===== config.mk =====
export PLATFORM = ihp-sg13g2
export DESIGN_NAME = tetris_board_renderer_flat
export DESIGN_NICKNAME = d
export VERILOG_FILES = /design/src/rtl/tetris_board_renderer_if.sv /design/src/rtl/tetris_board_renderer.sv /design/src/flat_wrapper.sv
export SDC_FILE = /design/constraint.sdc
export NUM_CORES = 1
export LEC_CHECK = 0
export BUFFER_PORTS_ARGS = -buffer_cell sg13g2_buf_2
export CAP_MARGIN = 15
export CORE_ASPECT_RATIO = 0.7
export CORE_MARGIN = 24
export CORE_UTILIZATION = 55
export DETAILED_ROUTE_END_ITERATION = 16
export PLACE_DENSITY = 0.77
export SLEW_MARGIN = 20
export SYNTH_ARGS = -nofsm -noshare
export SYNTH_HDL_FRONTEND = slang
export SYNTH_SLANG_ARGS = --single-unit

===== constraint.sdc =====
create_clock -name CLOCK_50 -period 2 [get_ports CLOCK_50]
set_input_delay 0.2 -clock CLOCK_50 [delete_from_list [all_inputs] [get_ports CLOCK_50]]
set_output_delay 0.2 -clock CLOCK_50 [all_outputs]
set_load 0.02 [all_outputs]

===== src/rtl/tetris_board_renderer_if.sv =====
// tetris_board_renderer_if: game-logic access port to the playfield
// Signals:
//   wr_en/wr_col/wr_row/wr_data  cell write (ignored while busy or out of range)
//   rd_col/rd_row -> rd_data     registered cell read, 0 when busy or out of range
//   clear -> busy                start a board clear / clear in progress
// Modports: master = game logic, slave = board renderer.
interface tetris_board_renderer_if;
    logic       wr_en;
    logic [3:0] wr_col;
    logic [4:0] wr_row;
    logic [2:0] wr_data;
    logic [3:0] rd_col;
    logic [4:0] rd_row;
    logic [2:0] rd_data;
    logic       clear;
    logic       busy;
    modport master (output wr_en, wr_col, wr_row, wr_data, rd_col, rd_row, clear,
                    input  rd_data, busy);
    modport slave  (input  wr_en, wr_col, wr_row, wr_data, rd_col, rd_row, clear,
                    output rd_data, busy);
endinterface


===== src/rtl/tetris_board_renderer.sv =====
// tetris_board_renderer: playfield store plus 2-stage pixel colour pipeline for the VGA driver
// Ports:
//   CLOCK_50  clock shared with the driver's x/y logic
//   reset     asynchronous active-low reset; starts a full board clear
//   x, y      pixel coordinate from the video driver
//   r, g, b   pixel colour, two cycles after x/y
//   bus       game-logic cell write/read and clear sequencer (slave side)
module tetris_board_renderer #(
    parameter int COLS      = 10,
    parameter int ROWS      = 20,
    parameter int CELL_LOG2 = 4,
    parameter int X0        = 240,
    parameter int Y0        = 80,
    parameter int BORDER_W  = 4
) (
    input  logic                          CLOCK_50,
    input  logic                          reset,
    input  logic [9:0]                    x,
    input  logic [8:0]                    y,
    output logic [7:0]                    r,
    output logic [7:0]                    g,
    output logic [7:0]                    b,
    tetris_board_renderer_if.slave        bus
);
    localparam int N  = COLS * ROWS;
    localparam int AW = $clog2(N);
    localparam int BW = COLS << CELL_LOG2;
    localparam int BH = ROWS << CELL_LOG2;
    localparam logic [23:0] PAL [8] = '{24'h000000, 24'h00FFFF, 24'hFFFF00, 24'h8000FF,
                                        24'h00FF00, 24'hFF0000, 24'h0000FF, 24'hFF8000};

    typedef enum logic {IDLE, CLEAR} state_t;

    state_t          state_q, state_d;
    logic [AW-1:0]   addr_q, addr_d;
    logic            busy_q, busy_d;
    logic [2:0]      rd_q, rd_d;
    logic            in_board_q, in_board_d;
    logic            in_border_q, in_border_d;
    logic            grid_q, grid_d;
    logic [2:0]      vid_q, vid_d;
    logic [23:0]     rgb_q, rgb_d;

    logic [2:0]      mem [N];
    logic            we, rd_ok;
    logic [AW-1:0]   waddr, raddr, vaddr;
    logic [2:0]      wdata;
    logic [9:0]      dx, dy;
    int              xi, yi;

    always_comb begin
        state_d = state_q;
        addr_d  = addr_q;
        if (state_q == CLEAR) begin
            addr_d = addr_q + AW'(1);
            if (addr_q == AW'(N - 1)) state_d = IDLE;
        end else if (bus.clear) begin
            state_d = CLEAR;
            addr_d  = '0;
        end
        busy_d = state_d == CLEAR;
    end

    // The clear sweep owns the single write port while busy.
    always_comb begin
        we    = busy_q || (bus.wr_en && int'(bus.wr_col) < COLS && int'(bus.wr_row) < ROWS);
        waddr = busy_q ? addr_q : AW'(int'(bus.wr_row) * COLS + int'(bus.wr_col));
        wdata = busy_q ? 3'd0 : bus.wr_data;
        rd_ok = int'(bus.rd_col) < COLS && int'(bus.rd_row) < ROWS;
        raddr = AW'(int'(bus.rd_row) * COLS + int'(bus.rd_col));
        rd_d  = (busy_q || !rd_ok) ? 3'd0 : mem[raddr];
    end

    // Stage 1: region flags and cell fetch; offsets wrap in 10 bits but only matter in_board.
    always_comb begin
        xi          = int'(x);
        yi          = int'(y);
        in_board_d  = xi >= X0 && xi < X0 + BW && yi >= Y0 && yi < Y0 + BH;
        in_border_d = !in_board_d && xi >= X0 - BORDER_W && xi < X0 + BW + BORDER_W &&
                      yi >= Y0 - BORDER_W && yi < Y0 + BH + BORDER_W;
        dx          = x - 10'(X0);
        dy          = {1'b0, y} - 10'(Y0);
        grid_d      = in_board_d && (dx[CELL_LOG2-1:0] == '0 || dy[CELL_LOG2-1:0] == '0);
        vaddr       = AW'(int'(dy >> CELL_LOG2) * COLS + int'(dx >> CELL_LOG2));
        vid_d       = in_board_d ? mem[vaddr] : 3'd0;
    end

    // Stage 2: colour select.
    always_comb begin
        rgb_d = in_board_q ? (vid_q != 3'd0 ? PAL[vid_q] : (grid_q ? 24'h202020 : 24'h000000))
                           : (in_border_q ? 24'h808080 : 24'h000000);
    end

    always_ff @(posedge CLOCK_50) begin
        if (we) mem[waddr] <= wdata;
    end

    always_ff @(posedge CLOCK_50 or negedge reset) begin
        if (!reset) begin
            state_q     <= CLEAR;
            addr_q      <= '0;
            busy_q      <= 1'b1;
            rd_q        <= '0;
            in_board_q  <= 1'b0;
            in_border_q <= 1'b0;
            grid_q      <= 1'b0;
            vid_q       <= '0;
            rgb_q       <= '0;
        end else begin
            state_q     <= state_d;
            addr_q      <= addr_d;
            busy_q      <= busy_d;
            rd_q        <= rd_d;
            in_board_q  <= in_board_d;
            in_border_q <= in_border_d;
            grid_q      <= grid_d;
            vid_q       <= vid_d;
            rgb_q       <= rgb_d;
        end
    end

    assign r           = rgb_q[23:16];
    assign g           = rgb_q[15:8];
    assign b           = rgb_q[7:0];
    assign bus.rd_data = rd_q;
    assign bus.busy    = busy_q;
endmodule


===== src/flat_wrapper.sv =====
// flat-port wrapper written by rule: the top's interface ports become plain ports
module tetris_board_renderer_flat 
#(
    parameter int COLS      = 10,
    parameter int ROWS      = 20,
    parameter int CELL_LOG2 = 4,
    parameter int X0        = 240,
    parameter int Y0        = 80,
    parameter int BORDER_W  = 4
)
  (CLOCK_50, reset, x, y, r, g, b, bus_wr_en, bus_wr_col, bus_wr_row, bus_wr_data, bus_rd_col, bus_rd_row, bus_clear, bus_rd_data, bus_busy);
  tetris_board_renderer_if bus_i ();
  input  logic CLOCK_50;
  input  logic reset;
  input  logic [9:0] x;
  input  logic [8:0] y;
  output logic [7:0] r;
  output logic [7:0] g;
  output logic [7:0] b;
  input wire logic [$bits(bus_i.wr_en)-1:0] bus_wr_en;
  input wire logic [$bits(bus_i.wr_col)-1:0] bus_wr_col;
  input wire logic [$bits(bus_i.wr_row)-1:0] bus_wr_row;
  input wire logic [$bits(bus_i.wr_data)-1:0] bus_wr_data;
  input wire logic [$bits(bus_i.rd_col)-1:0] bus_rd_col;
  input wire logic [$bits(bus_i.rd_row)-1:0] bus_rd_row;
  input wire logic [$bits(bus_i.clear)-1:0] bus_clear;
  output wire logic [$bits(bus_i.rd_data)-1:0] bus_rd_data;
  output wire logic [$bits(bus_i.busy)-1:0] bus_busy;
  assign bus_i.wr_en = bus_wr_en;
  assign bus_i.wr_col = bus_wr_col;
  assign bus_i.wr_row = bus_wr_row;
  assign bus_i.wr_data = bus_wr_data;
  assign bus_i.rd_col = bus_rd_col;
  assign bus_i.rd_row = bus_rd_row;
  assign bus_i.clear = bus_clear;
  assign bus_rd_data = bus_i.rd_data;
  assign bus_busy = bus_i.busy;
  tetris_board_renderer #(.COLS(COLS), .ROWS(ROWS), .CELL_LOG2(CELL_LOG2), .X0(X0), .Y0(Y0), .BORDER_W(BORDER_W)) u_core (.CLOCK_50(CLOCK_50), .reset(reset), .x(x), .y(y), .r(r), .g(g), .b(b), .bus(bus_i));
endmodule

# ---- After elaboration in Yosys (flattened, before gate mapping)
# Memory sizes are Yosys's and may differ from the RTL's.
# Index checks and enable logic that the tools add are counted.
dict set report totals {
  register_bits 42
  mem_bits_rw 600
  mem_bits_ro 192
  inputBits 44
  out_inout_bits 28
  word_cells 71
  n_memories 2
}
dict set report op_classes {
  addsub 6
  multipliers 3
  n_lt_le_gt_ge 13
  eq_ne 1
  muxes 17
  bitwise_logic 1
  reduce_logical 20
}
# name words word_bits rd rd_ports_with_merged_regs write_ports line_no
set mem_list {}
lappend mem_list {u_core.mem 200 3 2 0 1 tetris_board_renderer.sv:44} ;# logic [2:0] mem [N];
lappend mem_list {{(no name shown)} 8 24 1 0 0 tetris_board_renderer.sv:90} ;# rgb_d = in_board_q ? (vid_q != 3'd0 ? PAL[vid_q] : (grid_q ? 24'h202020 : 24'h000000))
# op n
set ops {}
lappend ops {{24-bit two-way mux} 5}
lappend ops {{8-bit two-way mux} 3}
lappend ops {{22-bit two-way mux} 1}
lappend ops {{10-bit by 8-bit >= comparator with 1-bit output, second input constant} 2}
lappend ops {{10-bit by 9-bit less-than comparator with 1-bit output, second input constant} 2}
lappend ops {{9-bit by 7-bit >= comparator with 1-bit output, second input constant} 2}
lappend ops {{9-bit less-than comparator, second input constant} 2}
lappend ops {{8-bit by 5-bit adder with 8-bit output} 2}
lappend ops {{5-bit by 3-bit multiplier with 7-bit output, second input constant} 2}
lappend ops {{1-bit logical AND} 11}
lappend ops {{5-bit less-than comparator, second input constant} 2}
lappend ops {{10-bit by 8-bit subtractor with 10-bit output, second input constant} 1}
lappend ops {{9-bit by 7-bit subtractor with 10-bit output, second input constant} 1}
lappend ops {{3-bit two-way mux} 3}
lappend ops {{8-bit by 1-bit adder with 8-bit output, second input constant} 1}
lappend ops {{8-bit by 7-bit adder with 8-bit output} 1}
lappend ops {{8-bit == test, second input constant} 1}
lappend ops {{4-bit zero test} 2}
lappend ops {{4-bit less-than comparator, second input constant} 2}
lappend ops {{6-bit by 3-bit multiplier with 7-bit output, second input constant} 1}
lappend ops {{1-bit two-way mux} 5}
lappend ops {{4-bit >= comparator, second input constant} 1}
lappend ops {{3-bit inverter with 4-bit output} 1}
lappend ops {{1-bit logical OR} 3}
lappend ops {{other kinds (3)} 4}

# ---- Logic depth before layout (Yosys ltp)
# Gate-level depths: netlist of the first run.
dict set report depth {
  word_depth 9
  ltp_mapped 18
  mapped_depth_nobuf 11
}

# ---- Least setup slack after synthesis of the first run
# No wires, ideal clock.
dict set report synth_timing {
  kind {input port to flip-flop}
  startpoint {input port x[4]}
  endpoint {register u_core.vid_q[0]}
  setup_time_ps 138
  arrival_time_ps 1937
  required_time_ps 1862
  slack_ps -75
  path_stages 15
  path_buffers 4
  path_cell_list {buf_4 > or2_1 > buf_2 > nand4_1 > a21o_1 > a22oi_1 > buf_4 > mux2_1 > xor2_1 > buf_8 > mux4_1 > nor3_1 > or4_1 > mux2_1 > a221oi_1}
}
dict set report synth_via {
  elab_chain_cells 5
  word_cells_on_any_way 9
  classes_between {2 x add/sub; 2 x order compare; 1 x mux; 3 x reduce/logical; 1 x memory}
}
# element line_no
set synth_rtl {}
lappend synth_rtl {{start: declaration} flat_wrapper.sv:15} ;# input logic [9:0] x;
lappend synth_rtl {{parallel branches: the longest is 4 deep, another holds 10-bit by 8-bit subtractor with 10-bit output} -}
lappend synth_rtl {{3-bit two-way mux (*)} tetris_board_renderer.sv:85} ;# vid_d = in_board_d ? mem[vaddr] : 3'd0;
lappend synth_rtl {{named net u_core.vid_d[0]} tetris_board_renderer.sv:41} ;# logic [2:0] vid_q, vid_d;
lappend synth_rtl {{end signal: assignment} tetris_board_renderer.sv:117} ;# vid_q <= vid_d;
lappend synth_rtl {{end: declaration} tetris_board_renderer.sv:41}
# Mark *: on every way through the listed nets, which the timed path passes.
# A chain may end at the register's enable or synchronous reset.

# ---- Worst setup path after layout of the first run
dict set report layout_timing {
  startpoint {input port bus_wr_row[2]}
  endpoint {memory u_core.mem[70][2]}
}
dict set report layout_via {
  elab_chain_cells 5
  word_cells_on_any_way 8
  classes_between {1 x add/sub; 1 x mul; 1 x order compare; 3 x mux; 2 x reduce/logical}
}
# element line_no
set layout_rtl {}
lappend layout_rtl {{start: declaration} flat_wrapper.sv:22} ;# input wire logic [$bits(bus_i.wr_row)-1:0] bus_wr_row;
lappend layout_rtl {{parallel branches: the longest is 5 deep, another holds 8-bit by 5-bit adder with 8-bit output} -}
lappend layout_rtl {{end: declaration} tetris_board_renderer.sv:44}
# Several ways; the timed one is not identified.

==> results of run 1 <==
cell type report:
cell class,count,share of cell area (%)
multi-input combinational,1666,40.4
timing repair buffer,654,9.95
sequential,627,38.4
clock buffer,98,5.56
tie,600,5.44
inverter,35,0.247
final timing paths:
path                                        from                     to  slack (ps)
worst max-delay path               bus_wr_row[2]      u_core.mem[70][2]        -100
worst min-delay path                       reset     u_core.in_border_q         110
worst max register to register    u_core.state_q      u_core.mem[16][0]         100
worst min register to register  u_core.addr_q[6]       u_core.addr_q[6]         320
max in group asynchronous                  reset  u_core.bus.rd_data[1]        1510
min in group CLOCK_50                       x[1]          u_core.grid_q         160
kinds of logic (layout without fill, tap and decap cells):
kind of cell	count (synthesis)	count (layout)	share of synthesized area, %
mux	1004	1004	38.1
compound gates	119	119	1.79
other cells	1	600	0.0108
xor+xnor	41	41	0.888
simple gates	502	502	7.13
flops	627	627	45.9
buf+inv	440	787	6.20
routing by layer:
layer	vias to the layer above	track usage (%)	share of wire, %	routed length, um
Metal5	-	0.421	1.1	1720
Metal1	12200	-	-	-
Metal3	765	22.4	50	75900
Metal4	56	0.566	3.6	5510
Metal2	12000	25.7	45	69300
through the flow:
| stage | cells | util, % |
|---|---|---|
| after CTS | 3664 | 66.3 |
| after detailed placement | 3561 | 62.5 |
| final | 3680 | 66.7 |
| after global placement | 3560 | 62.5 |
| after global routing | 3680 | 66.7 |
| after floorplan | 3333 | - |
cell usage in the layout (no fill, tap or decap), drive strengths merged, types with 7 or more instances in the layout:
cell type,netlist,routed
xnor2,30,30
xor2,11,11
nor4,14,14
tiehi,1,600
nand3,58,58
nand2,100,100
a21o,12,12
nor2b,12,12
mux2,637,637
o21ai,59,59
inv,35,35
a21oi,28,28
a22oi,11,11
nand2b,57,57
or2,98,98
nor3,23,23
mux4,367,367
nand4,16,16
and2,19,19
buf,405,750
nor2,86,86
a221oi,9,9
nand3b,7,7
dfrbpq,627,627
flip-flops by register name, summed over array words and instances (netlist names):
register            count
u_core.mem            600
u_core.rgb_q            9
u_core.addr_q           8
u_core.bus.rd_data      3
u_core.vid_q            3
u_core.grid_q           1
u_core.in_board_q       1
u_core.in_border_q      1
u_core.state_q          1
power groups by stage:
stage	logic [mW]	clock network, mW	registers [mW]
floorplan	3.92	0	17.4
global placement	5.98	0	17.4
detailed placement	6.02	0	17.4
CTS	6.08	10.9	17.3
global route	6.62	11.4	17.3
finish	6.40	10.9	17.3
repair_timing:
| item | 4_1_cts | 5_1_grt |
|---|---|---|
| endpoints found under the setup margin | 49 | 519 |
| resized for setup | 4 | 100 |
| pin swaps | 4 | 39 |
| hold buffers | 2 | 0 |
| hold endpoints to repair | 2 | 0 |
| setup buffers | 3 | 17 |
| gates cloned | 0 | 0 |
==> results.py, run 1 <==
metrics = {
    "global_routing": {
        "grt_max_degree": 17,
        "grt_usage_pct": 12.2,
        "grt_pass1_wl_mm": 221,
        "antenna_found_initial": 0,
        "overflow": 0,
        "grt_pass1_vias": 26800,
    },
    "placed_design": {
        "hpwl_mm": 120,
        "io_buffers": 71,
        "gp_congestion": 0.550,
        "dpl_cell_area_um2": 74900,
        "dp_slack_ps": -482,
    },
    "hold_path": {
        "hp-class": "input port to asynchronous set/reset pin",
    },
    "yosys": {
        "netlist_area_um2": 67000,
        "yosysMostFrequentCell": "mux2_1",
        "yosysSeqAreaShare_pct": 45.9,
        "ys_types": 40,
        "ys_ff_latch": 627,
        "synth-main-ff-cell": "dfrbpq_1",
        "synth_top_area_cell": "dfrbpq_1",
        "ys.warnings.count": 1,
        "netlist_top_cells_count": "637 x mux2_1, 627 x dfrbpq_1, 367 x mux4_1, 243 x buf_1, 98 x or2_1",
        "synth_cells": 2734,
        "ys_top_cells_by_area": "dfrbpq_1 46%, mux4_1 21%, mux2_1 17%, buf_1 2.6%, or2_1 1.3%",
        "avgSynthCellArea_um2": 24.5,
        "netlist.area_leader.share_pct": 45.9,
    },
    "detailed_routing": {
        "ant_nets": 0,
        "wl_per_cell_um": 41.4,
        "first_iter_violations": 1756,
        "drc": 0,
        "via_count": 25000,
        "first_pass_iters": 5,
        "wl_mm": 152,
        "via_per_inst": 6.80,
    },
    "clock_tree": {
        "cts.sinks": 627,
        "cts_root_buffer": "buf_16",
        "cts_tree": "done",
        "clock_path_buffers": 3,
        "numCtsBuffers": 96,
        "path_clk_slew_ps": 20,
        "cts-htree-levels": 4,
        "clk-insertion-delay-late_ps": 330,
    },
    "critical_path": {
        "path_depth": 16,
        "worst_ep_required_time_ps": 2210,
        "cp_slowest_cell": "nor4_2",
        "cp_num_buf_inv": 6,
        "start_kind": "input port",
        "worstSetupPathType": "input port to register",
        "critPathMaxFanout": 8,
        "worstPathArrival_ps": 2310,
        "reg2reg_depth": 10,
        "crit_top_cell": "nor4_2",
        "crit_family": "simple AND/OR/NAND/NOR gates",
        "end_kind": "register",
        "crit_path_max_incr_delay_ps": 310,
        "crit_path_cell_trace": "buf_16, mux2_1, nand2b_1, nand3_1, buf_2, buf_8, nor4_2, nor4_2, xnor2_1, a21o_2, buf_2, nor4_2, buf_8, buf_16, nand2b_2, mux2_1",
    },
    "floorplan": {
        "core_um2": 120000,
        "start_util_pct": 55.9,
        "rows": 76,
        "die_x_um": 465,
        "dieArea_um2": 158000,
        "num_io_pins": 72,
        "die_h_um": 340,
        "taps": 0,
    },
    "power_and_ir_drop": {
        "max-vdd-ir-drop_uv": 17500,
        "p_comb_share_pct": 18.5,
        "clkPwrFrac_pct": 31.6,
        "power_frac_seq_pct": 50.0,
        "leakagePower_nw": 3140,
        "power_mw": 34.6,
        "powerDensity_nw_per_um2": 433,
        "p_sw_share_pct": 19.7,
        "p_sw_mw": 6.80,
        "internal_power_mw": 27.8,
    },
    "timing": {
        "drv_fanout": 1,
        "hold_viol": 0,
        "timing.final.ws_setup_ps": -99.2,
        "worstMarginPinSlew_ps": 459,
        "skew_ps": 9.81,
        "fin_crit_sh_pct": 105,
        "finalMaxSlewViolations": 0,
        "slew_headroom_pct": 81.7,
        "finalSetupTns_ps": -6950,
        "fin_crit_ps": 2100,
        "setup_viol": 132,
        "rsz0062_at_grt": "yes",
        "whs_ps": 115,
        "fmax_mhz": 476,
    },
    "finish": {
        "layout.nets": 3724,
        "drive_above_1_share_pct": 16.3,
        "final_area_um2": 80000,
        "sequential_cell_area_um2": 30700,
        "n_fill_cell": 5005,
        "multi_input_area_um2": 32300,
        "antenna_cells": 0,
        "syn2layout_area_growth_pct": 19.4,
    },
    "flow_run": {
        "max_cap_viol_count": 0,
    },
    "run_status": {
        "status": "complete, but fails checks",
        "violations": "fanout limit, setup timing",
    },
}
No activity file was read; power rests on OpenSTA's default activity.
==> inputs of run 2 (changes only) <==
--- a/config.mk
+++ b/config.mk
@@ -11,7 +11,7 @@
 export CORE_MARGIN = 24
 export CORE_UTILIZATION = 55
 export DETAILED_ROUTE_END_ITERATION = 16
-export PLACE_DENSITY = 0.77
+export PLACE_DENSITY = 0.8
 export SLEW_MARGIN = 20
 export SYNTH_ARGS = -nofsm -noshare
 export SYNTH_HDL_FRONTEND = slang
==> run 2 against run 1 <==
The flow finishes with violations (fanout limit). Combinational power is 0.8% lower. Flip-flop and latch count unchanged. Global-route usage rose by 0.48 points. Critical endpoint is now u_core.vid_q[2]. Largest cell class unchanged.
==> results.py, run 2 (synthesized netlist as in run 1, its figures left out) <==
metrics = {
    "run_status": {
        "status": "complete, but fails checks",
        "violations": "fanout limit",
    },
    "critical_path": {
        "reg2reg_depth": 9,
        "worst_ep_required_time_ps": 2220,
        "crit_path_cell_trace": "buf_8, or2_1, nand4_1, a21o_1, a22oi_1, buf_2, xnor2_1, buf_8, buf_8, buf_8, mux4_1, a22oi_1, nand3_1, mux4_1, and2_1",
        "cp_num_buf_inv": 5,
        "critPathMaxFanout": 5,
        "start_kind": "input port",
        "worstPathArrival_ps": 2190,
        "end_kind": "register",
        "crit_top_cell": "buf_8",
        "crit_path_max_incr_delay_ps": 210,
        "crit_family": "buffers and inverters",
        "path_depth": 15,
        "worstSetupPathType": "input port to register",
        "cp_slowest_cell": "mux4_1",
    },
    "clock_tree": {
        "cts_root_buffer": "buf_16",
        "cts.sinks": 627,
        "cts-htree-levels": 4,
        "clock_path_buffers": 3,
        "numCtsBuffers": 96,
        "cts_tree": "done",
        "path_clk_slew_ps": 30,
        "clk-insertion-delay-late_ps": 340,
    },
    "floorplan": {
        "die_x_um": 465,
        "num_io_pins": 72,
        "rows": 76,
        "dieArea_um2": 158000,
        "die_h_um": 340,
        "start_util_pct": 55.9,
        "taps": 0,
        "core_um2": 120000,
    },
    "global_routing": {
        "grt_pass1_vias": 27000,
        "grt_pass1_wl_mm": 228,
        "overflow": 0,
        "antenna_found_initial": 0,
        "grt_max_degree": 17,
        "grt_usage_pct": 12.7,
    },
    "timing": {
        "hold_viol": 0,
        "timing.final.ws_setup_ps": 28.8,
        "skew_ps": 9.27,
        "fin_crit_ps": 1970,
        "worstMarginPinSlew_ps": 350,
        "fin_crit_sh_pct": 98.6,
        "rsz0062_at_grt": "yes",
        "slew_headroom_pct": 86.1,
        "whs_ps": 85.6,
        "finalSetupTns_ps": 0,
        "setup_viol": 0,
        "fmax_mhz": 507,
        "finalMaxSlewViolations": 0,
        "drv_fanout": 1,
    },
    "placed_design": {
        "dp.cells": 3569,
        "io_buffers": 71,
        "gp_congestion": 0.576,
        "dpl_cell_area_um2": 74800,
        "dp_slack_ps": -346,
        "hpwl_mm": 124,
    },
    "power_and_ir_drop": {
        "max-vdd-ir-drop_uv": 9320,
        "leakagePower_nw": 3140,
        "powerDensity_nw_per_um2": 435,
    },
    "hold_path": {
        "hp-class": "input port to register",
        "hold_depth": 2,
    },
    "flow_run": {
        "max_cap_viol_count": 0,
    },
    "detailed_routing": {
        "first_pass_iters": 5,
        "via_per_inst": 6.88,
        "wl_mm": 159,
        "wl_per_cell_um": 43.2,
        "ant_nets": 0,
        "via_count": 25300,
        "first_iter_violations": 1509,
        "drc": 0,
    },
    "finish": {
        "layout.nets": 3727,
        "sequential_cell_area_um2": 30700,
        "final_cells": 3683,
        "antenna_cells": 0,
        "largest_reg_flops": 600,
        "largest_register": "u_core.mem",
        "syn2layout_area_growth_pct": 18.9,
        "drive_above_1_share_pct": 15.4,
        "final_cell_mix": "637 x mux2_1, 627 x dfrbpq_1, 600 x tiehi, 367 x mux4_1, 296 x buf_1",
        "multi_input_area_um2": 32200,
        "layout.cells.most_common": "mux2_1",
        "largestRegisters": "u_core.mem: 600 flops, u_core.rgb_q: 9 flops, u_core.addr_q: 8 flops",
        "n_fill_cell": 5048,
        "final_area_um2": 79700,
    },
}
## run 2: cell count changes in the layout (fill, tap and decap cells not counted), moves of 3 or more
cell     previous run  this run
and2_1             16        19
nand2_1            68        78
buf_16            114       108
buf_2             156       179
or2_2              33         1
buf_1             307       296
nor2_1             57        60
and2_2              3         0
nor2_2             29        26
nand2_2            32        22
or2_1              65        97
## run 2: final timing paths
check / startpoint / endpoint / slack, ps
worst max-delay path: x[5] / u_core.vid_q[2] / 30
worst min register to register: u_core.addr_q[6] / u_core.addr_q[6] / 310
min in group asynchronous: reset / u_core.state_q / 100
worst max register to register: u_core.state_q / u_core.mem[142][2] / 120
max in group asynchronous: reset / u_core.vid_q[2] / 1560
worst min-delay path: x[9] / u_core.in_border_q / 90
## run 2: what timing repair did
action / in CTS / in global routing
gates resized for setup: 0 / 40
endpoints found under the hold margin: 1 / 0
setup endpoints to repair: 0 / 198
hold buffers: 1 / 0
setup buffers: 0 / 17
## run 2: layout make-up
type                            instances  share of cell area [%]
Clock buffer                           98                    5.58
Tie cell                              600                    5.47
Inverter                               35                   0.251
Multi-Input combinational cell       1666                    40.4
Timing Repair Buffer                  657                    9.75
Sequential cell                       627                    38.6
## run 2: report_power, final
group / total (mW) / switching [mW] / internal, mW
Combinational: 6.35 / 2.89 / 3.46
Clock: 11.0 / 3.87 / 7.12
Sequential: 17.3 / 0.108 / 17.2
## run 2: stage by stage
step | total power [mW] | utilization [%]
floorplan | 21.3 | -
global placement | 23.4 | 62.4
detailed placement | 23.5 | 62.5
CTS | 34.3 | 66.2
global route | 35.2 | 66.5
finish | 34.6 | 66.5
## run 2: layer usage
layer	GRT usage, %	wire, um
Metal2	27.0	72200
Metal3	23.6	80500
Metal4	0.314	5420
Metal5	0.139	812
